File: src/rtl/up_data_rx_framer.sv
// Splits the UART RX byte stream into idle-gap-delimited frames, stores them in a
// 4096-byte ring on RAM port A and posts one (start, length) descriptor per stored frame.
module up_data_rx_framer #(
  parameter int IDLE_CYCLES = 1000,
  parameter int MAX_FRAME   = 2048
) (
  input  logic        sysclk,
  input  logic        nRST,
  input  logic        rx_vld,
  input  logic [7:0]  rx_data,
  input  logic        rx_err,
  output logic        ram_wren,
  output logic [11:0] ram_addr,
  output logic [7:0]  ram_data,
  input  logic [11:0] rd_ptr,
  output logic        frm_vld,
  input  logic        frm_rdy,
  output logic [11:0] frm_addr,
  output logic [11:0] frm_len,
  output logic [15:0] drop_cnt,
  output logic [1:0]  dbg_state
);

  localparam int GW = $clog2(IDLE_CYCLES);
  localparam logic [GW-1:0] GAP_LAST = GW'(IDLE_CYCLES - 1);
  localparam logic [11:0]   MAX_LEN  = 12'(MAX_FRAME);

  typedef enum logic [1:0] {
    S_IDLE = 2'd0,
    S_RECV = 2'd1,
    S_DROP = 2'd2
  } state_t;

  state_t          state, state_nxt;
  logic [11:0]     wr_ptr, commit_ptr, byte_cnt;
  logic [GW-1:0]   gap_cnt;

  logic space_ok, storable, gap_done, desc_free;
  logic do_write, cnt_first, rewind, gap_clr, gap_inc, do_post, drop_inc;

  // One slot always stays empty so wr_ptr never catches up with rd_ptr.
  assign space_ok  = (wr_ptr + 12'd1) != rd_ptr;
  assign storable  = !rx_err && space_ok;
  assign gap_done  = (gap_cnt == GAP_LAST);
  // Descriptor handshake: frm_vld/frm_addr/frm_len hold until an edge with frm_rdy=1
  // consumes them; a new descriptor may load on that same edge.
  assign desc_free = !frm_vld || frm_rdy;
  assign dbg_state = state;

  always_comb begin
    state_nxt = state;
    do_write  = 1'b0;
    cnt_first = 1'b0;
    rewind    = 1'b0;
    gap_clr   = 1'b0;
    gap_inc   = 1'b0;
    do_post   = 1'b0;
    drop_inc  = 1'b0;
    case (state)
      S_IDLE: begin
        if (rx_vld) begin
          gap_clr = 1'b1;
          if (storable) begin
            do_write  = 1'b1;
            cnt_first = 1'b1;
            state_nxt = S_RECV;
          end else begin
            state_nxt = S_DROP;
          end
        end
      end
      S_RECV: begin
        if (rx_vld) begin
          gap_clr = 1'b1;
          if (storable && (byte_cnt < MAX_LEN)) begin
            do_write = 1'b1;
          end else begin
            rewind    = 1'b1;
            state_nxt = S_DROP;
          end
        end else if (gap_done) begin
          gap_clr   = 1'b1;
          state_nxt = S_IDLE;
          if (desc_free) begin
            do_post = 1'b1;
          end else begin
            rewind   = 1'b1;
            drop_inc = 1'b1;
          end
        end else begin
          gap_inc = 1'b1;
        end
      end
      S_DROP: begin
        if (rx_vld) begin
          gap_clr = 1'b1;
        end else if (gap_done) begin
          gap_clr   = 1'b1;
          drop_inc  = 1'b1;
          state_nxt = S_IDLE;
        end else begin
          gap_inc = 1'b1;
        end
      end
      default: state_nxt = S_IDLE;
    endcase
  end

  always_ff @(posedge sysclk or negedge nRST) begin
    if (!nRST) begin
      state <= S_IDLE;
    end else begin
      state <= state_nxt;
    end
  end

  always_ff @(posedge sysclk or negedge nRST) begin
    if (!nRST) begin
      wr_ptr     <= '0;
      commit_ptr <= '0;
      byte_cnt   <= '0;
      gap_cnt    <= '0;
      drop_cnt   <= '0;
    end else begin
      if (do_write) begin
        wr_ptr <= wr_ptr + 12'd1;
      end else if (rewind) begin
        wr_ptr <= commit_ptr;
      end
      if (cnt_first) begin
        byte_cnt <= 12'd1;
      end else if (do_write) begin
        byte_cnt <= byte_cnt + 12'd1;
      end
      if (gap_clr) begin
        gap_cnt <= '0;
      end else if (gap_inc) begin
        gap_cnt <= gap_cnt + 1'b1;
      end
      if (do_post) begin
        commit_ptr <= wr_ptr;
      end
      if (drop_inc && (drop_cnt != 16'hFFFF)) begin
        drop_cnt <= drop_cnt + 16'd1;
      end
    end
  end

  always_ff @(posedge sysclk or negedge nRST) begin
    if (!nRST) begin
      ram_wren <= 1'b0;
      ram_addr <= '0;
      ram_data <= '0;
    end else begin
      ram_wren <= do_write;
      if (do_write) begin
        ram_addr <= wr_ptr;
        ram_data <= rx_data;
      end
    end
  end

  always_ff @(posedge sysclk or negedge nRST) begin
    if (!nRST) begin
      frm_vld  <= 1'b0;
      frm_addr <= '0;
      frm_len  <= '0;
    end else if (do_post) begin
      frm_vld  <= 1'b1;
      frm_addr <= commit_ptr;
      frm_len  <= byte_cnt;
    end else if (frm_rdy) begin
      frm_vld  <= 1'b0;
    end
  end

endmodule

File: config.mk
export PLATFORM = ihp-sg13g2
export DESIGN_NAME = up_data_rx_framer
export DESIGN_NICKNAME = d
export VERILOG_FILES = /design/src/rtl/up_data_rx_framer.sv
export SDC_FILE = /design/constraint.sdc
export NUM_CORES = 1
export LEC_CHECK = 0
export BUFFER_PORTS_ARGS = -buffer_cell sg13g2_buf_4
export CORE_ASPECT_RATIO = 2
export CORE_MARGIN = 22
export CORE_UTILIZATION = 50
export DETAILED_ROUTE_END_ITERATION = 10
export GPL_ROUTABILITY_DRIVEN = 0
export GPL_TIMING_DRIVEN = 0
export PLACE_DENSITY = 0.82
export SKIP_CTS_REPAIR_TIMING = 1
export SYNTH_ARGS = -nofsm -noshare
export SYNTH_HDL_FRONTEND = slang
export SYNTH_SLANG_ARGS = --single-unit
File: constraint.sdc
create_clock -name sysclk -period 5.15 [get_ports sysclk]
set_input_delay 0 -clock sysclk [delete_from_list [all_inputs] [get_ports sysclk]]
set_output_delay 0 -clock sysclk [all_outputs]
set_load 0.01 [all_outputs]
File: ihp-sg13g2_excerpts/config.mk
# Excerpt of ihp-sg13g2/config.mk
# The design's config.mk overrides what is set with ?=.
export DONT_USE_CELLS += \
sg13g2_lgcp_1 \
sg13g2_sighold \
sg13g2_slgcp_1 \
sg13g2_dfrbp_2
export CORE_MARGIN ?= 17.5
export PLACE_DENSITY ?= 0.65
export MIN_ROUTING_LAYER    ?= Metal2
export MAX_ROUTING_LAYER    ?= Metal5
File: ihp-sg13g2_excerpts/tech.lef
# Excerpt of ihp-sg13g2/lef/sg13g2_tech.lef
LAYER Metal1
  TYPE ROUTING ;
  DIRECTION HORIZONTAL ;
  PITCH 0.42 ;
  WIDTH 0.16 ;
END Metal1
LAYER Metal2
  TYPE ROUTING ;
  DIRECTION VERTICAL ;
  PITCH 0.48 ;
  WIDTH 0.20 ;
END Metal2
LAYER Metal3
  TYPE ROUTING ;
  DIRECTION HORIZONTAL ;
  PITCH 0.42 ;
  WIDTH 0.20 ;
END Metal3
LAYER Metal4
  TYPE ROUTING ;
  DIRECTION VERTICAL ;
  PITCH 0.48 ;
  WIDTH 0.20 ;
END Metal4
LAYER Metal5
  TYPE ROUTING ;
  DIRECTION HORIZONTAL ;
  PITCH 0.42 ;
  WIDTH 0.20 ;
END Metal5
# Excerpt of ihp-sg13g2/lef/sg13g2_stdcell.lef
SITE CoreSite
  CLASS CORE ;
  SIZE 0.48 BY 3.78 ;
END CoreSite
File: ihp-sg13g2_excerpts/setRC.tcl
# Excerpt of ihp-sg13g2/setRC.tcl
# Resistance in kohm and capacitance in pF, per um of wire. Final timing uses extracted values instead.
set_layer_rc -layer Metal2 -resistance 2.53519E-03 -capacitance 1.69121E-04
set_layer_rc -layer Metal3 -resistance 1.54329E-03 -capacitance 1.82832E-04
set_layer_rc -layer Metal4 -resistance 6.31424E-04 -capacitance 1.66454E-04
set_layer_rc -layer Metal5 -resistance 6.84051E-04 -capacitance 8.57431E-05
set_wire_rc -signal -resistance 2.07259E-03 -capacitance 1.73072E-04
set_wire_rc -clock -resistance 2.48603E-03 -capacitance 1.44812E-04
File: ihp-sg13g2_excerpts/cells.lib
/* An excerpt, not the whole library; the values are those that the flow read. Cells: for some kinds
   of gate, the type with the most total area after synthesis (run 1). Some cells of the worst setup
   path after synthesis (run 1) are included. Some of that path's arcs have their delay table, in
   full. Of an arc's conditions, only those that set its delay on the path are kept. Everything else
   is left out. */
/* ihp-sg13g2/lib/sg13g2_stdcell_typ_1p20V_25C.lib */
library (sg13g2_stdcell_typ_1p20V_25C) {
  delay_model : table_lookup;
  capacitive_load_unit (1,pf);
  leakage_power_unit : "1pW";
  time_unit : "1ns";
  voltage_unit : "1V";
  nom_temperature : 25;
  nom_voltage : 1.2;
  operating_conditions (sg13g2_stdcell_typ_1p20V_25C) {
    process : 1;
    temperature : 25;
    voltage : 1.2;
  }
  lu_table_template (TIMING_DELAY_7x7ds1) {
    variable_1 : input_net_transition;
    variable_2 : total_output_net_capacitance;
  }
  cell (sg13g2_a221oi_1) {
    area : 14.5152;
    pin (Y) {
      direction : "output";
      function : "!((A1*A2)+(B1*B2)+C1)";
      timing () {
        related_pin : "A1";
        timing_sense : negative_unate;
        timing_type : combinational;
        when : "(A2 * B1 * !B2 * !C1)";
        cell_rise (TIMING_DELAY_7x7ds1) {
          index_1 ("0.0186, 0.0966, 0.174, 0.3294, 0.6408, 1.263, 2.5074");
          index_2 ("0.001, 0.0234, 0.039, 0.0648, 0.108, 0.18, 0.3");
          values ( \
            "0.10679, 0.30735, 0.444921, 0.671691, 1.05128, 1.68375, 2.7378", \
            "0.135137, 0.3378, 0.475713, 0.703604, 1.08316, 1.71695, 2.77014", \
            "0.154811, 0.360753, 0.498959, 0.72667, 1.1073, 1.73988, 2.79421", \
            "0.183059, 0.401952, 0.541986, 0.770378, 1.15091, 1.784, 2.83895", \
            "0.219355, 0.471195, 0.61993, 0.854234, 1.2376, 1.87153, 2.92674", \
            "0.256057, 0.574737, 0.74316, 0.998888, 1.39894, 2.04265, 3.09675", \
            "0.29415, 0.717137, 0.92849, 1.22462, 1.67253, 2.3567, 3.43885" \
          );
        }
      }
    }
    pin (A1) {
      direction : "input";
      capacitance : 0.00296655;
      rise_capacitance : 0.00294125;
      fall_capacitance : 0.00299185;
    }
    pin (A2) {
      direction : "input";
      capacitance : 0.00300247;
      rise_capacitance : 0.00305076;
      fall_capacitance : 0.00295419;
    }
    pin (B1) {
      direction : "input";
      capacitance : 0.00292453;
      rise_capacitance : 0.00291621;
      fall_capacitance : 0.00293285;
    }
    pin (B2) {
      direction : "input";
      capacitance : 0.00302059;
      rise_capacitance : 0.00308525;
      fall_capacitance : 0.00295594;
    }
    pin (C1) {
      direction : "input";
      capacitance : 0.0028559;
      rise_capacitance : 0.00293337;
      fall_capacitance : 0.00277843;
    }
  }
  cell (sg13g2_and2_1) {
    area : 9.072;
    pin (X) {
      direction : "output";
      function : "(A*B)";
      timing () {
        related_pin : "B";
        timing_sense : positive_unate;
        timing_type : combinational;
        cell_fall (TIMING_DELAY_7x7ds1) {
          index_1 ("0.0186, 0.0966, 0.174, 0.3294, 0.6408, 1.263, 2.5074");
          index_2 ("0.001, 0.0234, 0.039, 0.0648, 0.108, 0.18, 0.3");
          values ( \
            "0.0614448, 0.117965, 0.153018, 0.210706, 0.306659, 0.466508, 0.732921", \
            "0.0973659, 0.155017, 0.190214, 0.247848, 0.344, 0.503835, 0.770086", \
            "0.120862, 0.179861, 0.215178, 0.272913, 0.36892, 0.528953, 0.795142", \
            "0.154212, 0.216689, 0.252002, 0.309939, 0.406068, 0.566132, 0.832455", \
            "0.199945, 0.269128, 0.304506, 0.362277, 0.458214, 0.618285, 0.88465", \
            "0.256306, 0.336777, 0.373573, 0.431159, 0.526749, 0.68673, 0.952606", \
            "0.325908, 0.424188, 0.463893, 0.524454, 0.62005, 0.77953, 1.04597" \
          );
        }
      }
    }
    pin (A) {
      direction : "input";
      capacitance : 0.00254256;
      rise_capacitance : 0.00254437;
      fall_capacitance : 0.00254074;
    }
    pin (B) {
      direction : "input";
      capacitance : 0.00253612;
      rise_capacitance : 0.0025895;
      fall_capacitance : 0.00248274;
    }
  }
  cell (sg13g2_dfrbpq_1) {
    area : 48.9888;
    cell_leakage_power : 510.516;
    pin (Q) {
      direction : "output";
      function : "IQ";
    }
    pin (CLK) {
      direction : "input";
      capacitance : 0.00276968;
      rise_capacitance : 0.00296935;
      fall_capacitance : 0.00253673;
    }
    pin (D) {
      direction : "input";
      capacitance : 0.00141962;
      rise_capacitance : 0.00140953;
      fall_capacitance : 0.00142972;
    }
    pin (RESET_B) {
      direction : "input";
      capacitance : 0.00508666;
      rise_capacitance : 0.00509659;
      fall_capacitance : 0.00507838;
    }
    ff (IQ,IQN) {
      clear : "RESET_B'";
      clocked_on : "CLK";
      next_state : "D";
    }
  }
  cell (sg13g2_inv_4) {
    area : 10.8864;
    pin (Y) {
      direction : "output";
      function : "!(A)";
      timing () {
        related_pin : "A";
        timing_sense : negative_unate;
        timing_type : combinational;
        cell_rise (TIMING_DELAY_7x7ds1) {
          index_1 ("0.0186, 0.0966, 0.174, 0.3294, 0.6408, 1.263, 2.5074");
          index_2 ("0.001, 0.0936, 0.156, 0.2592, 0.432, 0.72, 1.2");
          values ( \
            "0.01671, 0.0844096, 0.127816, 0.19952, 0.319393, 0.519524, 0.852236", \
            "0.031066, 0.126824, 0.17191, 0.243966, 0.363921, 0.563875, 0.897199", \
            "0.0379709, 0.16034, 0.210845, 0.285806, 0.406411, 0.6062, 0.939507", \
            "0.0459545, 0.212193, 0.275806, 0.363018, 0.491678, 0.694287, 1.02737", \
            "0.0547583, 0.287164, 0.373185, 0.487323, 0.642389, 0.864387, 1.20605", \
            "0.0626853, 0.384039, 0.507319, 0.662527, 0.868879, 1.14411, 1.53181", \
            "0.0663318, 0.503964, 0.678712, 0.903827, 1.19042, 1.56368, 2.05668" \
          );
        }
      }
    }
    pin (A) {
      direction : "input";
      capacitance : 0.0112211;
      rise_capacitance : 0.0114223;
      fall_capacitance : 0.0110198;
    }
  }
  cell (sg13g2_mux2_1) {
    area : 18.144;
    cell_leakage_power : 246.339;
    pin (X) {
      direction : "output";
      function : "(!S*A0)+(S*A1)";
    }
    pin (A0) {
      direction : "input";
      capacitance : 0.00278055;
      rise_capacitance : 0.00282301;
      fall_capacitance : 0.00273808;
    }
    pin (A1) {
      direction : "input";
      capacitance : 0.00288461;
      rise_capacitance : 0.0029269;
      fall_capacitance : 0.00284232;
    }
    pin (S) {
      direction : "input";
      capacitance : 0.00505031;
      rise_capacitance : 0.00509659;
      fall_capacitance : 0.00500403;
    }
  }
  cell (sg13g2_nand2_1) {
    area : 7.2576;
    cell_leakage_power : 81.2456;
    pin (Y) {
      direction : "output";
      function : "!(A*B)";
    }
    pin (A) {
      direction : "input";
      capacitance : 0.00288593;
      rise_capacitance : 0.00292764;
      fall_capacitance : 0.00284422;
    }
    pin (B) {
      direction : "input";
      capacitance : 0.00297812;
      rise_capacitance : 0.00309603;
      fall_capacitance : 0.0028602;
    }
  }
  cell (sg13g2_nor2_1) {
    area : 7.2576;
    cell_leakage_power : 82.9235;
    pin (Y) {
      direction : "output";
      function : "!(A+B)";
    }
    pin (A) {
      direction : "input";
      capacitance : 0.00304068;
      rise_capacitance : 0.00301218;
      fall_capacitance : 0.00306918;
    }
    pin (B) {
      direction : "input";
      capacitance : 0.00291906;
      rise_capacitance : 0.00299277;
      fall_capacitance : 0.00284534;
    }
  }
  cell (sg13g2_o21ai_1) {
    area : 9.072;
    cell_leakage_power : 126.64;
    pin (Y) {
      direction : "output";
      function : "!((A1+A2)*B1)";
    }
    pin (A1) {
      direction : "input";
      capacitance : 0.00337155;
      rise_capacitance : 0.00346418;
      fall_capacitance : 0.00327892;
    }
    pin (A2) {
      direction : "input";
      capacitance : 0.0033406;
      rise_capacitance : 0.00352754;
      fall_capacitance : 0.00315366;
    }
    pin (B1) {
      direction : "input";
      capacitance : 0.00320963;
      rise_capacitance : 0.00329962;
      fall_capacitance : 0.00311964;
    }
  }
}
[Cells and area after synthesis (run 1), for the excerpt's cell types]
Cells by type
  dfrbpq_1: count 110, total area 5388.8 um2
  mux2_1: count 47, total area 852.8 um2
  o21ai_1: count 51, total area 462.7 um2
  nor2_1: count 37, total area 268.5 um2
  nand2_1: count 35, total area 254.0 um2
  and2_1: count 9, total area 81.6 um2
  a221oi_1: count 1, total area 14.5 um2
  inv_4: count 1, total area 10.9 um2
  other types (27): count 207, total area 2227.6 um2
  total: count 498, total area 9561.4 um2

[Worst setup path after synthesis (run 1), arc by arc]
OpenSTA, ideal clock, no wires.
Launch
  path kind: register to register
  launch clock arrival: 0.0000 ns
Arc by arc
  dfrbpq_1: timing arc CLK -> Q, transitions rise -> rise, slew at the input 0.0000 ns, load capacitance 0.0087 pF, cell delay 0.1698 ns
  buf_8: timing arc A -> X, transitions rise -> rise, slew at the input 0.0467 ns, load capacitance 0.0269 pF, cell delay 0.0797 ns
  nand3_1: timing arc A -> Y, transitions rise -> fall, slew at the input 0.0281 ns, load capacitance 0.0123 pF, cell delay 0.1165 ns
  buf_4: timing arc A -> X, transitions fall -> fall, slew at the input 0.1273 ns, load capacitance 0.0277 pF, cell delay 0.1287 ns
  and2_1: timing arc B -> X, transitions fall -> fall, slew at the input 0.0394 ns, load capacitance 0.0058 pF, cell delay 0.0831 ns
  mux2_1: timing arc A0 -> X, transitions fall -> fall, slew at the input 0.0296 ns, load capacitance 0.0030 pF, cell delay 0.1083 ns
  a221oi_1: timing arc A1 -> Y, transitions fall -> rise, slew at the input 0.0354 ns, load capacitance 0.0075 pF, cell delay 0.1710 ns
  nand3b_1: timing arc A_N -> Y, transitions rise -> rise, slew at the input 0.1623 ns, load capacitance 0.0039 pF, cell delay 0.1148 ns
  buf_4: timing arc A -> X, transitions rise -> rise, slew at the input 0.0531 ns, load capacitance 0.0243 pF, cell delay 0.1085 ns
  nand2_2: timing arc B -> Y, transitions rise -> fall, slew at the input 0.0425 ns, load capacitance 0.0084 pF, cell delay 0.0576 ns
  buf_8: timing arc A -> X, transitions fall -> fall, slew at the input 0.0575 ns, load capacitance 0.0388 pF, cell delay 0.0950 ns
  inv_4: timing arc A -> Y, transitions fall -> rise, slew at the input 0.0312 ns, load capacitance 0.0225 pF, cell delay 0.0358 ns
  buf_8: timing arc A -> X, transitions rise -> rise, slew at the input 0.0325 ns, load capacitance 0.0368 pF, cell delay 0.0767 ns
  mux2_1: timing arc S -> X, transitions rise -> fall, slew at the input 0.0323 ns, load capacitance 0.0029 pF, cell delay 0.1501 ns
  a22oi_1: timing arc B1 -> Y, transitions fall -> rise, slew at the input 0.0356 ns, load capacitance 0.0014 pF, cell delay 0.0661 ns
End of the path
  data arrival time: 1.5615 ns
  required time: 5.0229 ns
  setup slack: 3.4614 ns

==> impl_results.rst, run 1 <==
.. list-table::
   :header-rows: 1

   * - Metric
     - Value
   * - Run status
     - finished, violations left
   * - Failing checks
     - max-fanout violations
   * - Switching share of total power
     - 21.4%
   * - # Taps
     - 0
   * - Arr. time, crit path
     - 3.13 ns
   * - Inserted Clock Buffers
     - 17
   * - Reg-to-Reg Start
     - wr_ptr[0]
   * - Chip height
     - 240 um
   * - Internal power component
     - 2.04 mW
   * - Post-Syn Area
     - 0.00956 sq mm
   * - Terminating pin of the worst hold path
     - dbg_state[1]
   * - ANT nets after route
     - 0
   * - Share of power burned in combinational logic
     - 18.5%
   * - Clock tree from TritonCTS
     - built
   * - Final-report hold violation count
     - 0
   * - GR Util All Layers
     - 8.43%
   * - Clock Tree Root
     - buf_8
   * - Mean Syn Cell Area
     - 19.2 sq um
   * - Metal2 wire length
     - 11.4 mm
   * - Post-synthesis to final-layout area growth
     - 25.7%
   * - Number of clock sinks
     - 110
   * - Clock transition at the registers of the reported paths
     - 0.03 ns
   * - Finished Layout Cells
     - 652
   * - Pins Over Slew Limit
     - 0
   * - Maximum number of pins on one net before global-route repair
     - 17
   * - Clock share of power
     - 27.2%
   * - Ratio of final minimum period to clock period
     - 57.4%
   * - Worst voltage drop across the vdd grid
     - 1.92 mV
   * - Via/cell ratio
     - 6.64
   * - Die area
     - 0.0340 sq mm
   * - Count of nets after finishing
     - 677
   * - Minimum clock period
     - 2.96 ns
   * - Dominant synthesized flop cell
     - dfrbpq_1
   * - Pins over their fanout limit
     - 1
   * - PortBufs
     - 87
   * - DR vias
     - 4,331
   * - Boundary Pins
     - 89
   * - Total length of routed wires
     - 20.5 mm
   * - Core area
     - 0.0188 sq mm
   * - Reg-to-reg setup timing slack
     - 2.19 ns
   * - Final global-route overflow total
     - 0
   * - Die width
     - 142 um
   * - Static leakage
     - 525 nW
   * - Max Root-Sink Buffers
     - 2
   * - Crit Path Class
     - reg -> reg
   * - Library cells used by synthesis
     - 35
   * - Clock Skew
     - 0.00602 ns
   * - Vias in the first global route
     - 4,321
   * - Worst-case headroom to the max-slew limit
     - 86.8%
   * - Rows
     - 51
   * - Antenna violations before repair
     - 0
   * - Synthesized netlist net count
     - 523
   * - Ant. Diodes
     - 0
   * - Endpoint of the worst-slack reg-to-reg timing path
     - wr_ptr[6]
   * - Crit end category
     - flop
   * - Fraction of final layout cells with drive strength greater than 1
     - 20.9%
   * - Flip-flop and latch count after synthesis
     - 110
   * - Detailed-route DRC error count
     - 0
   * - WL per Instance
     - 31.5 um
   * - Drt first-iter violations
     - 416
   * - Final setup vio count
     - 0
   * - Slew @ Worst Pin
     - 0.332 ns
   * - Number of iterations in the first detailed-routing pass
     - 5
   * - Metal3 WL post-DR
     - 7.51 mm
   * - Number of max-cap violations
     - 0
   * - Launch instance of the worst min-delay path
     - rx_err
   * - Category of the worst setup path launch point
     - flop
   * - Hold Path Depth
     - 4
   * - Instance count of the mapped netlist
     - 498
   * - Final design utilization
     - 64.0%
   * - Clock network latency to the later pin of the worst-skew pair
     - 0.30 ns
   * - Psw
     - 555 uW
   * - Sequential share of power
     - 54.2%
   * - Global-route wire length before repair
     - 31.2 mm
   * - Share of the yosys chip area belonging to registers
     - 56.4%
   * - Upper clock frequency limit
     - 0.338 GHz
   * - Metal4 wire length
     - 1.58 mm
   * - Initial Util
     - 50.9%
   * - Worst min path class
     - in -> reg
   * - Estimated wirelength of the detail-placed design
     - 16.1 mm
   * - Power per cell area
     - 216 mW/mm^2
   * - Filler cell count in the final layout
     - 872
   * - Count of yosys warnings during synthesis
     - 1
   * - Critical path data required time
     - 5.32 ns
   * - Largest fanout on the critical path
     - 8
   * - R2R cell count
     - 18
   * - Final TNS setup
     - 0 ns
   * - RSZ-0062 raised after global routing
     - false
   * - H-tree depth
     - 4
   * - Highest routed layer
     - Metal5
   * - Cells after DPL
     - 624
Yosys cell counts, types with 2 or more instances:
| library cell | n | area share [%] |
|---|---|---|
| nor3_1 | 11 | 1.0 |
| or3_2 | 2 | 0.30 |
| nand2b_2 | 2 | 0.30 |
| nand3b_1 | 2 | 0.27 |
| and4_1 | 2 | 0.30 |
| a21oi_1 | 7 | 0.66 |
| mux2_1 | 47 | 8.9 |
| a22oi_1 | 14 | 1.6 |
| nor2_1 | 37 | 2.8 |
| nand2_1 | 35 | 2.7 |
| nand3_1 | 24 | 2.3 |
| nor4_1 | 5 | 0.57 |
| nand4_1 | 19 | 2.2 |
| inv_1 | 27 | 1.5 |
| dfrbpq_1 | 110 | 56 |
| xnor2_1 | 17 | 2.6 |
| a21o_1 | 2 | 0.27 |
| buf_1 | 6 | 0.46 |
| xor2_1 | 17 | 2.6 |
| nor2b_1 | 9 | 0.85 |
| and3_1 | 3 | 0.40 |
| nand2b_1 | 10 | 0.95 |
| mux2_2 | 2 | 0.42 |
| and2_1 | 9 | 0.85 |
| buf_8 | 4 | 0.99 |
| buf_4 | 7 | 1.1 |
| o21ai_1 | 51 | 4.8 |
| buf_2 | 10 | 0.95 |
cells in the final DEF (no fill, tap or decap), types with 3 or more instances in the layout:
cell type and count:
buf_8 5, nor2b_1 9, o21ai_1 51, buf_1 45, nor3_1 11, mux2_1 47, nand2b_1 10, nor4_1 5
buf_16 16, inv_1 29, and3_1 3, xor2_1 17, and2_1 9, dfrbpq_1 110, a22oi_1 14, a21oi_1 7
xnor2_1 17, buf_4 94, dlygate4sd3_1 9, nor2_1 37, nand2_1 35, nand4_1 19, nand3_1 24, buf_2 10
metal layers:
layer	vias to the layer above	track usage [%]
Metal4	2	0.784
Metal3	192	10.7
Metal2	2013	23.8
Metal1	2124	-
Metal5	-	0
cells by family after synthesis:
logic type / count (synthesis) / synth area share [%]
mux: 49 / 9.34
flops: 110 / 56.4
compound gates: 75 / 7.51
simple gates: 175 / 16.5
buf+inv: 55 / 5.10
xor+xnor: 34 / 5.16
critical path: stages, from the launching register on:
cell and delay (ns):
dfrbpq_1 0.19, buf_8 0.07, buf_1 0.16, nand3_1 0.27, buf_4 0.15, buf_1 0.16
and2_1 0.14, mux2_1 0.12, a221oi_1 0.29, nand3b_1 0.15, buf_4 0.13, nand2_2 0.06
buf_8 0.09, buf_1 0.16, inv_4 0.08, buf_8 0.08, buf_1 0.22, mux2_1 0.22
a22oi_1 0.07
flip-flops by register name, summed over array words and instances, names as in the netlist, 2 cells and up:
register,cells
ram_addr,12
ram_data,8
drop_cnt,16
commit_ptr,12
gap_cnt,10
dbg_state,2
frm_addr,12
byte_cnt,12
frm_len,12
wr_ptr,12
worst max-delay path by stage:
stage / cells past startpoint / slack, ns / end / from
after floorplan: 14 / 3.46 / wr_ptr[6] / wr_ptr[0]
after global placement: 13 / 3.12 / wr_ptr[6] / wr_ptr[2]
after detailed placement: 18 / 2.31 / wr_ptr[6] / wr_ptr[0]
after CTS: 18 / 2.26 / wr_ptr[6] / wr_ptr[0]
after global routing: 18 / 2.06 / wr_ptr[6] / wr_ptr[0]
final: 18 / 2.19 / wr_ptr[6] / wr_ptr[0]
power by group through the flow:
| stage | Clock, mW | Combinational [mW] | Sequential [mW] |
|---|---|---|---|
| after global placement | 0 | 0.432 | 1.41 |
| final | 0.705 | 0.481 | 1.41 |
| after detailed placement | 0 | 0.467 | 1.42 |
| after CTS | 0.712 | 0.475 | 1.41 |
| after floorplan | 0 | 0.247 | 1.41 |
| after global routing | 0.744 | 0.520 | 1.42 |
final cells by class:
type	count	area [sq um]	area share (%)
flip-flops and latches	110	5390	44.9
multi-input cells	333	3690	30.7
repair buffers	135	1690	14.1
clock buffers	17	749	6.24
plain buffers	27	330	2.75
inverters	28	158	1.31
clock inverters	2	10.9	0.0906
through the flow:
step	cell area (sq um)	hold slack (ns)	power (mW)	worst slack [ns]
finish	12000	0.0343	2.59	2.19
detailed placement	11100	0.195	1.88	2.31
global route	12000	0.0183	2.68	2.06
floorplan	9560	0.0970	1.66	3.46
CTS	11900	-0.128	2.59	2.26
global placement	10800	0.196	1.84	3.12
(Power assumes the default switching activity.)
==> inputs of run 2 (changes only) <==
Settings changed: ABC_AREA from default to 1, PLACE_DENSITY 0.82 to 0.85.
Clock period 5.15 ns to 2.55 ns, I/O delays scaled along.
==> impl_results.rst, run 2 <==
.. list-table::
   :header-rows: 1

   * - Metric
     - Value
   * - Run status
     - finished, violations left
   * - Failing checks
     - negative hold slack, max-fanout violations
   * - Global-route wire length before repair
     - 32.2 mm (+3.2%)
   * - GR Util All Layers
     - 8.64% (+0.21 points)
   * - Biggest area contributors in the synthesized netlist
     - dfrbpq_1, nand2_1, nand3_1, nor2_1, o21ai_1
   * - List of most frequent post-synthesis cells
     - nand2_1, dfrbpq_1, inv_1, nor2_1, nand3_1
   * - Filler cell count in the final layout
     - 888 (+1.8%)
   * - Metal2 track demand over resource in global routing
     - 24.4% (+0.58 points)
   * - Largest fanout on the critical path
     - 8 (unchanged)
   * - Arr. time, crit path
     - 2.57 ns (-0.56 ns)
   * - Commonest cells after routing, fill and taps aside
     - nand2_1, dfrbpq_1, buf_4, inv_1
   * - Die area
     - 0.0343 sq mm (+1.0%)
   * - Origin of the worst setup path
     - wr_ptr[0]
   * - Global routing Metal3 resource utilization
     - 11.5% (+0.81 points)
   * - Boundary Pins
     - 89 (unchanged)
   * - Metal3 WL post-DR
     - 8.15 mm (+8.6%)
   * - Vias in the first global route
     - 4,536 (+5.0%)
   * - Final design utilization
     - 65.4% (+1.5 points)
   * - Finished Layout Cells
     - 769 (+18%)
   * - Pins Over Slew Limit
     - 0 (unchanged)
   * - Most area-hungry cell type in the Yosys netlist
     - dfrbpq_1
   * - Power per cell area
     - 442 mW/mm^2 (+110%)
   * - Launch instance of the worst min-delay path
     - frm_rdy
   * - Final-report hold violation count
     - 1 (+1)
   * - Fraction of final layout cells with drive strength greater than 1
     - 20.0% (-0.83 points)
   * - Post-Syn Area
     - 0.00969 sq mm (+1.3%)
   * - PortBufs
     - 88 (+1.1%)
   * - FF+latch area
     - 0.00539 sq mm (about the same)
   * - Detailed-route DRC error count
     - 0 (unchanged)
   * - Estimated wirelength of the detail-placed design
     - 16.6 mm (+3.1%)
   * - List of cells traversed by the critical path
     - buf_8 -> nand2_2 -> nor3_2 -> nand4_1 -> buf_2 -> nor3_2 -> nand3_1 -> nand2_1 -> xor2_1 -> nand3_1 -> nand4_1 -> buf_2 -> nand2_2 -> buf_8 -> buf_8 -> buf_16 -> buf_2 -> mux2_1
   * - Drt first-iter violations
     - 306 (-26%)
   * - Worst-case headroom to the max-slew limit
     - 89.5% (+2.7 points)
   * - Final global-route overflow total
     - 0 (unchanged)
   * - Post-synthesis to final-layout area growth
     - 27.5%
   * - Clock Skew
     - 0.00665 ns (+0.000634 ns)
   * - Smallest hold slack
     - -0.00392 ns (-0.0382 ns)
   * - Most frequent cell after synthesis
     - nand2_1
   * - Clock Tree Root
     - buf_8
   * - Upper clock frequency limit
     - 0.419 GHz (+24%)
   * - Core area
     - 0.0189 sq mm (+0.49%)
   * - Count of yosys warnings during synthesis
     - 1 (unchanged)
   * - Worst path slowest cell
     - dfrbpq_1
   * - Combined area of the multi-input logic cells
     - 0.00360 sq mm (-2.4%)
   * - Metal2 wire length
     - 11.5 mm (+0.87%)
   * - Number of max-cap violations
     - 0 (unchanged)
   * - Ratio of final minimum period to clock period
     - 93.6% (+36 points)
   * - Die width
     - 142 um (+0.45%)
   * - Critical path data required time
     - 2.73 ns (-2.59 ns)
   * - Static leakage
     - 508 nW (-3.2%)
   * - Share of the synthesized area in the top cell type
     - 55.6% (-0.74 points)
   * - Inserted Clock Buffers
     - 17 (unchanged)
   * - Number of iterations in the first detailed-routing pass
     - 4 (-1)
   * - Crit end category
     - flop
   * - Metal4 wire length
     - 1.27 mm (-20%)
   * - Crit Path Class
     - reg -> reg
   * - Library cells used by synthesis
     - 31 (-11%)
   * - Instance count of the mapped netlist
     - 596 (+20%)
   * - Cells after DPL
     - 723 (+16%)
   * - Gate family responsible for the most delay along the worst path
     - simple AND/OR/NAND/NOR gates
   * - WL per Instance
     - 27.2 um (-13%)
   * - Count of nets after finishing
     - 794 (+17%)
   * - Dominant synthesized flop cell
     - dfrbpq_1
   * - Slowest Stage Delay on Critical Path
     - 0.19 ns (-0.10 ns)
   * - Share of the yosys chip area belonging to registers
     - 55.6% (-0.74 points)
   * - Worst voltage drop across the vdd grid
     - 4.51 mV (+140%)
   * - Max FFs per register
     - 16 (unchanged)
   * - Number of buffer and inverter instances along the worst setup path
     - 7 (-3)
   * - Pins over their fanout limit
     - 1 (unchanged)
   * - Chip height
     - 241 um (+0.54%)
   * - Number of clock sinks
     - 110 (unchanged)
   * - ANT nets after route
     - 0 (unchanged)
   * - Minimum clock period
     - 2.39 ns (-0.571 ns)
   * - Maximum number of pins on one net before global-route repair
     - 17 (unchanged)
   * - Final setup vio count
     - 0 (unchanged)
   * - Via/cell ratio
     - 6.11 (-8.0%)
   * - Synthesized netlist net count
     - 621 (+19%)
   * - DR vias
     - 4,697 (+8.5%)
   * - Reg-to-Reg Start
     - wr_ptr[0]
   * - Most common cell after layout, fill and taps aside
     - nand2_1
   * - Total length of routed wires
     - 20.9 mm (+2.1%)
   * - Worst min path class
     - in -> reg
   * - H-tree depth
     - 4 (unchanged)
   * - Metal4 global-route usage
     - 0.135% (-0.65 points)
   * - Flip-flop and latch count after synthesis
     - 110 (unchanged)
   * - Antenna violations before repair
     - 0 (unchanged)
   * - # Taps
     - 0 (unchanged)
   * - Clock tree from TritonCTS
     - built
   * - Initial Util
     - 51.3% (+0.42 points)
   * - Slew @ Worst Pin
     - 0.263 ns (-0.0688 ns)
   * - Max Root-Sink Buffers
     - 2 (unchanged)
   * - Biggest register
     - drop_cnt
   * - Ant. Diodes
     - 0 (unchanged)
   * - Clock network latency to the later pin of the worst-skew pair
     - 0.30 ns (about the same)
   * - Global route hottest layer
     - Metal2
   * - Mean Syn Cell Area
     - 16.3 sq um (-15%)
   * - Category of the worst setup path launch point
     - flop
   * - Clock transition at the registers of the reported paths
     - 0.03 ns (about the same)
   * - Rows
     - 51 (unchanged)
[run 2: cell types whose count changed after synthesis, sizes merged, moves of 12 or more]
cell / delta
a22oi: -14
a21oi: +14
nor2: +19
nand2: +106
inv: +39
nand4: -12
mux2: -38
nand3: +30
[run 2: stage by stage]
stage	worst slack [ns]	instance area [sq um]	hold WS [ns]	total power, mW	setup TNS (ns)
floorplan	0.731	9690	0.0970	3.54	0
global placement	0.394	11000	0.195	3.94	0
detailed placement	-0.248	11200	0.196	4.03	-4.66
CTS	-0.267	12000	-0.131	5.45	-5.27
global route	-0.0298	12400	0.00523	5.70	-0.107
finish	0.164	12400	-0.00392	5.46	0
[run 2: area by class of cell]
type	instances	area share (%)
Sequential cell	110	43.6
Multi-Input combinational cell	398	29.1
Timing Repair Buffer	154	15.3
Clock buffer	17	6.07
Inverter	67	3.07
Buffer	21	2.69
Clock inverter	2	0.0881
[run 2: cells by family after synthesis]
| family | Yosys count | synth area share [%] |
|---|---|---|
| AND/OR/NAND/NOR | 299 | 25.4 |
| flip-flops | 110 | 55.6 |
| buffers and inverters | 88 | 7.34 |
| AO/OA/AOI/OAI | 66 | 6.25 |
| XOR/XNOR | 22 | 3.30 |
| multiplexers | 11 | 2.06 |
[run 2: path summary, 6_finish.rpt]
kind	to	slack (ns)	depth (start not counted)
min	frm_vld	-0.004	4
max in group asynchronous	commit_ptr[8]	2.00	4
min in group asynchronous	ram_data[3]	0.23	3
min reg2reg	frm_addr[4]	0.29	2
max reg2reg	ram_data[6]	0.16	18
max	ram_data[6]	0.16	18
[run 2: tightest hold or removal path: stages]
cell,delay [ns]
buf_4,0.07
nor2b_1,0.07
inv_1,0.06
o21ai_1,0.06
[run 2: power breakdown]
part	internal (mW)	switching, mW
logic	0.550	0.588
clock network	0.941	0.476
registers	2.76	0.146
[run 2: routing by layer]
| layer | vias to the layer above | share of wire (%) |
|---|---|---|
| Metal2 | 2179 | 55 |
| Metal1 | 2357 | - |
| Metal5 | - | 0 |
| Metal4 | 0 | 6.1 |
| Metal3 | 161 | 39 |
==> inputs of run 3 (changes only) <==
==> constraint.sdc (replaced) <==
create_clock -name sysclk -period 2.55 [get_ports sysclk]
set_input_delay 0.51 -clock sysclk [delete_from_list [all_inputs] [get_ports sysclk]]
set_output_delay 0.51 -clock sysclk [all_outputs]
set_load 0.01 [all_outputs]
==> impl_results.rst, run 3 (synthesis results as in run 2) <==
.. list-table::
   :header-rows: 1

   * - Metric
     - Value
   * - Slowest Stage Delay on Critical Path
     - 0.19 ns (about the same)
   * - Core area
     - 0.0189 sq mm (unchanged)
   * - Die width
     - 142 um (unchanged)
   * - Post-synthesis to final-layout area growth
     - 26.2%
   * - Most common cell after layout, fill and taps aside
     - nand2_1
   * - Worst min path class
     - reg -> reg
   * - Total length of routed wires
     - 20.8 mm (-0.49%)
   * - Final global-route overflow total
     - 0 (unchanged)
   * - Number of iterations in the first detailed-routing pass
     - 4 (unchanged)
   * - Worst slack at placement
     - -0.248 ns (unchanged)
   * - Max FFs per register
     - 16 (unchanged)
   * - Worst-case headroom to the max-slew limit
     - 89.2% (-0.28 points)
   * - Crit end category
     - flop
   * - Number of clock sinks
     - 110 (unchanged)
   * - Inserted Clock Buffers
     - 17 (unchanged)
   * - Via/cell ratio
     - 6.17 (+1.1%)
   * - Ant. Diodes
     - 0 (unchanged)
   * - Clock Skew
     - 0.0111 ns (+0.00442 ns)
   * - Max Root-Sink Buffers
     - 2 (unchanged)
   * - Standard cell area after detailed placement
     - 0.0112 sq mm (unchanged)
   * - # Taps
     - 0 (unchanged)
   * - Power per cell area
     - 446 mW/mm^2 (+0.94%)
   * - Chip height
     - 241 um (unchanged)
   * - Smallest hold slack
     - 0.292 ns (+0.296 ns)
   * - Clock transition at the registers of the reported paths
     - 0.03 ns (about the same)
   * - Run status
     - finished, violations left
   * - Pins Over Slew Limit
     - 0 (unchanged)
   * - Vias in the first global route
     - 4,536 (unchanged)
   * - Estimated wirelength of the detail-placed design
     - 16.6 mm (unchanged)
   * - Detailed-route DRC error count
     - 0 (unchanged)
   * - Critical path data required time
     - 2.74 ns (about the same)
   * - Clock network latency to the later pin of the worst-skew pair
     - 0.30 ns (about the same)
   * - Commonest cells after routing, fill and taps aside
     - nand2_1, dfrbpq_1, buf_4, inv_1
   * - Minimum clock period
     - 2.41 ns (+0.0273 ns)
   * - H-tree depth
     - 4 (unchanged)
   * - Initial Util
     - 51.3% (unchanged)
   * - Final setup vio count
     - 0 (unchanged)
   * - Boundary Pins
     - 89 (unchanged)
   * - Number of max-cap violations
     - 0 (unchanged)
   * - List of cells traversed by the critical path
     - buf_8 -> nand2_2 -> nor3_2 -> nand4_1 -> buf_2 -> nor3_2 -> nand3_1 -> nand2_1 -> xor2_1 -> nand3_1 -> nand4_1 -> buf_2 -> nand2_2 -> buf_8 -> buf_8 -> buf_16 -> buf_2 -> mux2_1
   * - Final-report hold violation count
     - 0 (-1)
   * - Failing checks
     - max-fanout violations
   * - Maximum number of pins on one net before global-route repair
     - 17 (unchanged)
   * - Number of buffer and inverter instances along the worst setup path
     - 7 (unchanged)
   * - Gate family responsible for the most delay along the worst path
     - simple AND/OR/NAND/NOR gates
   * - Biggest register
     - drop_cnt
   * - Count of nets after finishing
     - 786 (-1.0%)
   * - Final design utilization
     - 64.8% (-0.69 points)
   * - Antenna violations before repair
     - 0 (unchanged)
   * - Worst Slack Setup Final
     - 0.137 ns (-0.0273 ns)
   * - Drt first-iter violations
     - 332 (+8.5%)
   * - Clock tree from TritonCTS
     - built
   * - Rows
     - 51 (unchanged)
   * - GR Util All Layers
     - 8.64% (unchanged)
   * - Total chip power
     - 5.46 mW (-0.13%)
   * - Worst path slowest cell
     - dfrbpq_1
   * - PortBufs
     - 88 (unchanged)
   * - Worst voltage drop across the vdd grid
     - 4.48 mV (-0.71%)
   * - Global-route wire length before repair
     - 32.2 mm (unchanged)
   * - DR vias
     - 4,699 (+0.043%)
   * - Upper clock frequency limit
     - 0.414 GHz (-1.1%)
   * - Crit Path Class
     - reg -> reg
   * - Slew @ Worst Pin
     - 0.270 ns (+0.00707 ns)
   * - WL per Instance
     - 27.4 um (+0.55%)
   * - Largest fanout on the critical path
     - 8 (unchanged)
   * - Die area
     - 0.0343 sq mm (unchanged)
   * - Clock Tree Root
     - buf_8
   * - Fraction of final layout cells with drive strength greater than 1
     - 20.2% (+0.21 points)
   * - Pins over their fanout limit
     - 1 (unchanged)
   * - Ratio of final minimum period to clock period
     - 94.6% (+1.1 points)
   * - Category of the worst setup path launch point
     - flop
   * - Finished Cell Area
     - 0.0122 sq mm (-1.1%)
   * - Arr. time, crit path
     - 2.60 ns (+0.03 ns)
   * - Static leakage
     - 513 nW (+1.0%)
   * - ANT nets after route
     - 0 (unchanged)
[run 3: cell count changes in the layout (fill, tap and decap cells not counted), sizes merged]
cell	delta
dlygate4sd3	-8
[run 3: stage by stage]
step | std cells | setup TNS (ns)
after CTS | 742 | -5.27
after detailed placement | 723 | -4.66
after floorplan | 596 | 0
final | 761 | 0
after global routing | 761 | -0.107
after global placement | 684 | 0
[run 3: worst register-to-register path: cells and delay by family (launching register included)]
kind | cells | stage delay (ns)
DFF | 1 | 0.19
muxes | 1 | 0.15
and+or+nand+nor | 9 | 1.15
xor gates and xnor gates | 1 | 0.13
buffers and inverters | 7 | 0.70
[run 3: final timing paths]
kind	slack, ns	cells after the start	from	to
max in group asynchronous	1.47	4	nRST	frm_addr[9]
worst min-delay path	0.29	2	frm_addr[4]	frm_addr[4]
worst max-delay path	0.14	18	wr_ptr[0]	ram_data[6]
worst max register to register	0.14	18	wr_ptr[0]	ram_data[6]
min in group asynchronous	0.74	3	nRST	ram_data[3]
worst min register to register	0.29	2	frm_addr[4]	frm_addr[4]
[run 3: power by group]
group / switching, mW / total (mW) / internal [mW]
logic: 0.590 / 1.13 / 0.544
clock network: 0.474 / 1.42 / 0.942
registers: 0.145 / 2.91 / 2.76
[run 3: layer usage]
| metal | global-route usage [%] | vias up | routed length, um |
|---|---|---|---|
| Metal1 | - | 2342 | - |
| Metal2 | 24.4 | 2184 | 11500 |
| Metal3 | 11.5 | 173 | 8180 |
| Metal4 | 0.135 | 0 | 1170 |
| Metal5 | 0 | - | 0 |
[run 3: layout make-up]
cell class	count	area (sq um)
Timing Repair Buffer	146	1770
Buffer	21	332
Sequential cell	110	5390
Inverter	67	379
Fill cell	895	6650
Multi-Input combinational cell	398	3600
Clock inverter	2	10.9
Clock buffer	17	749
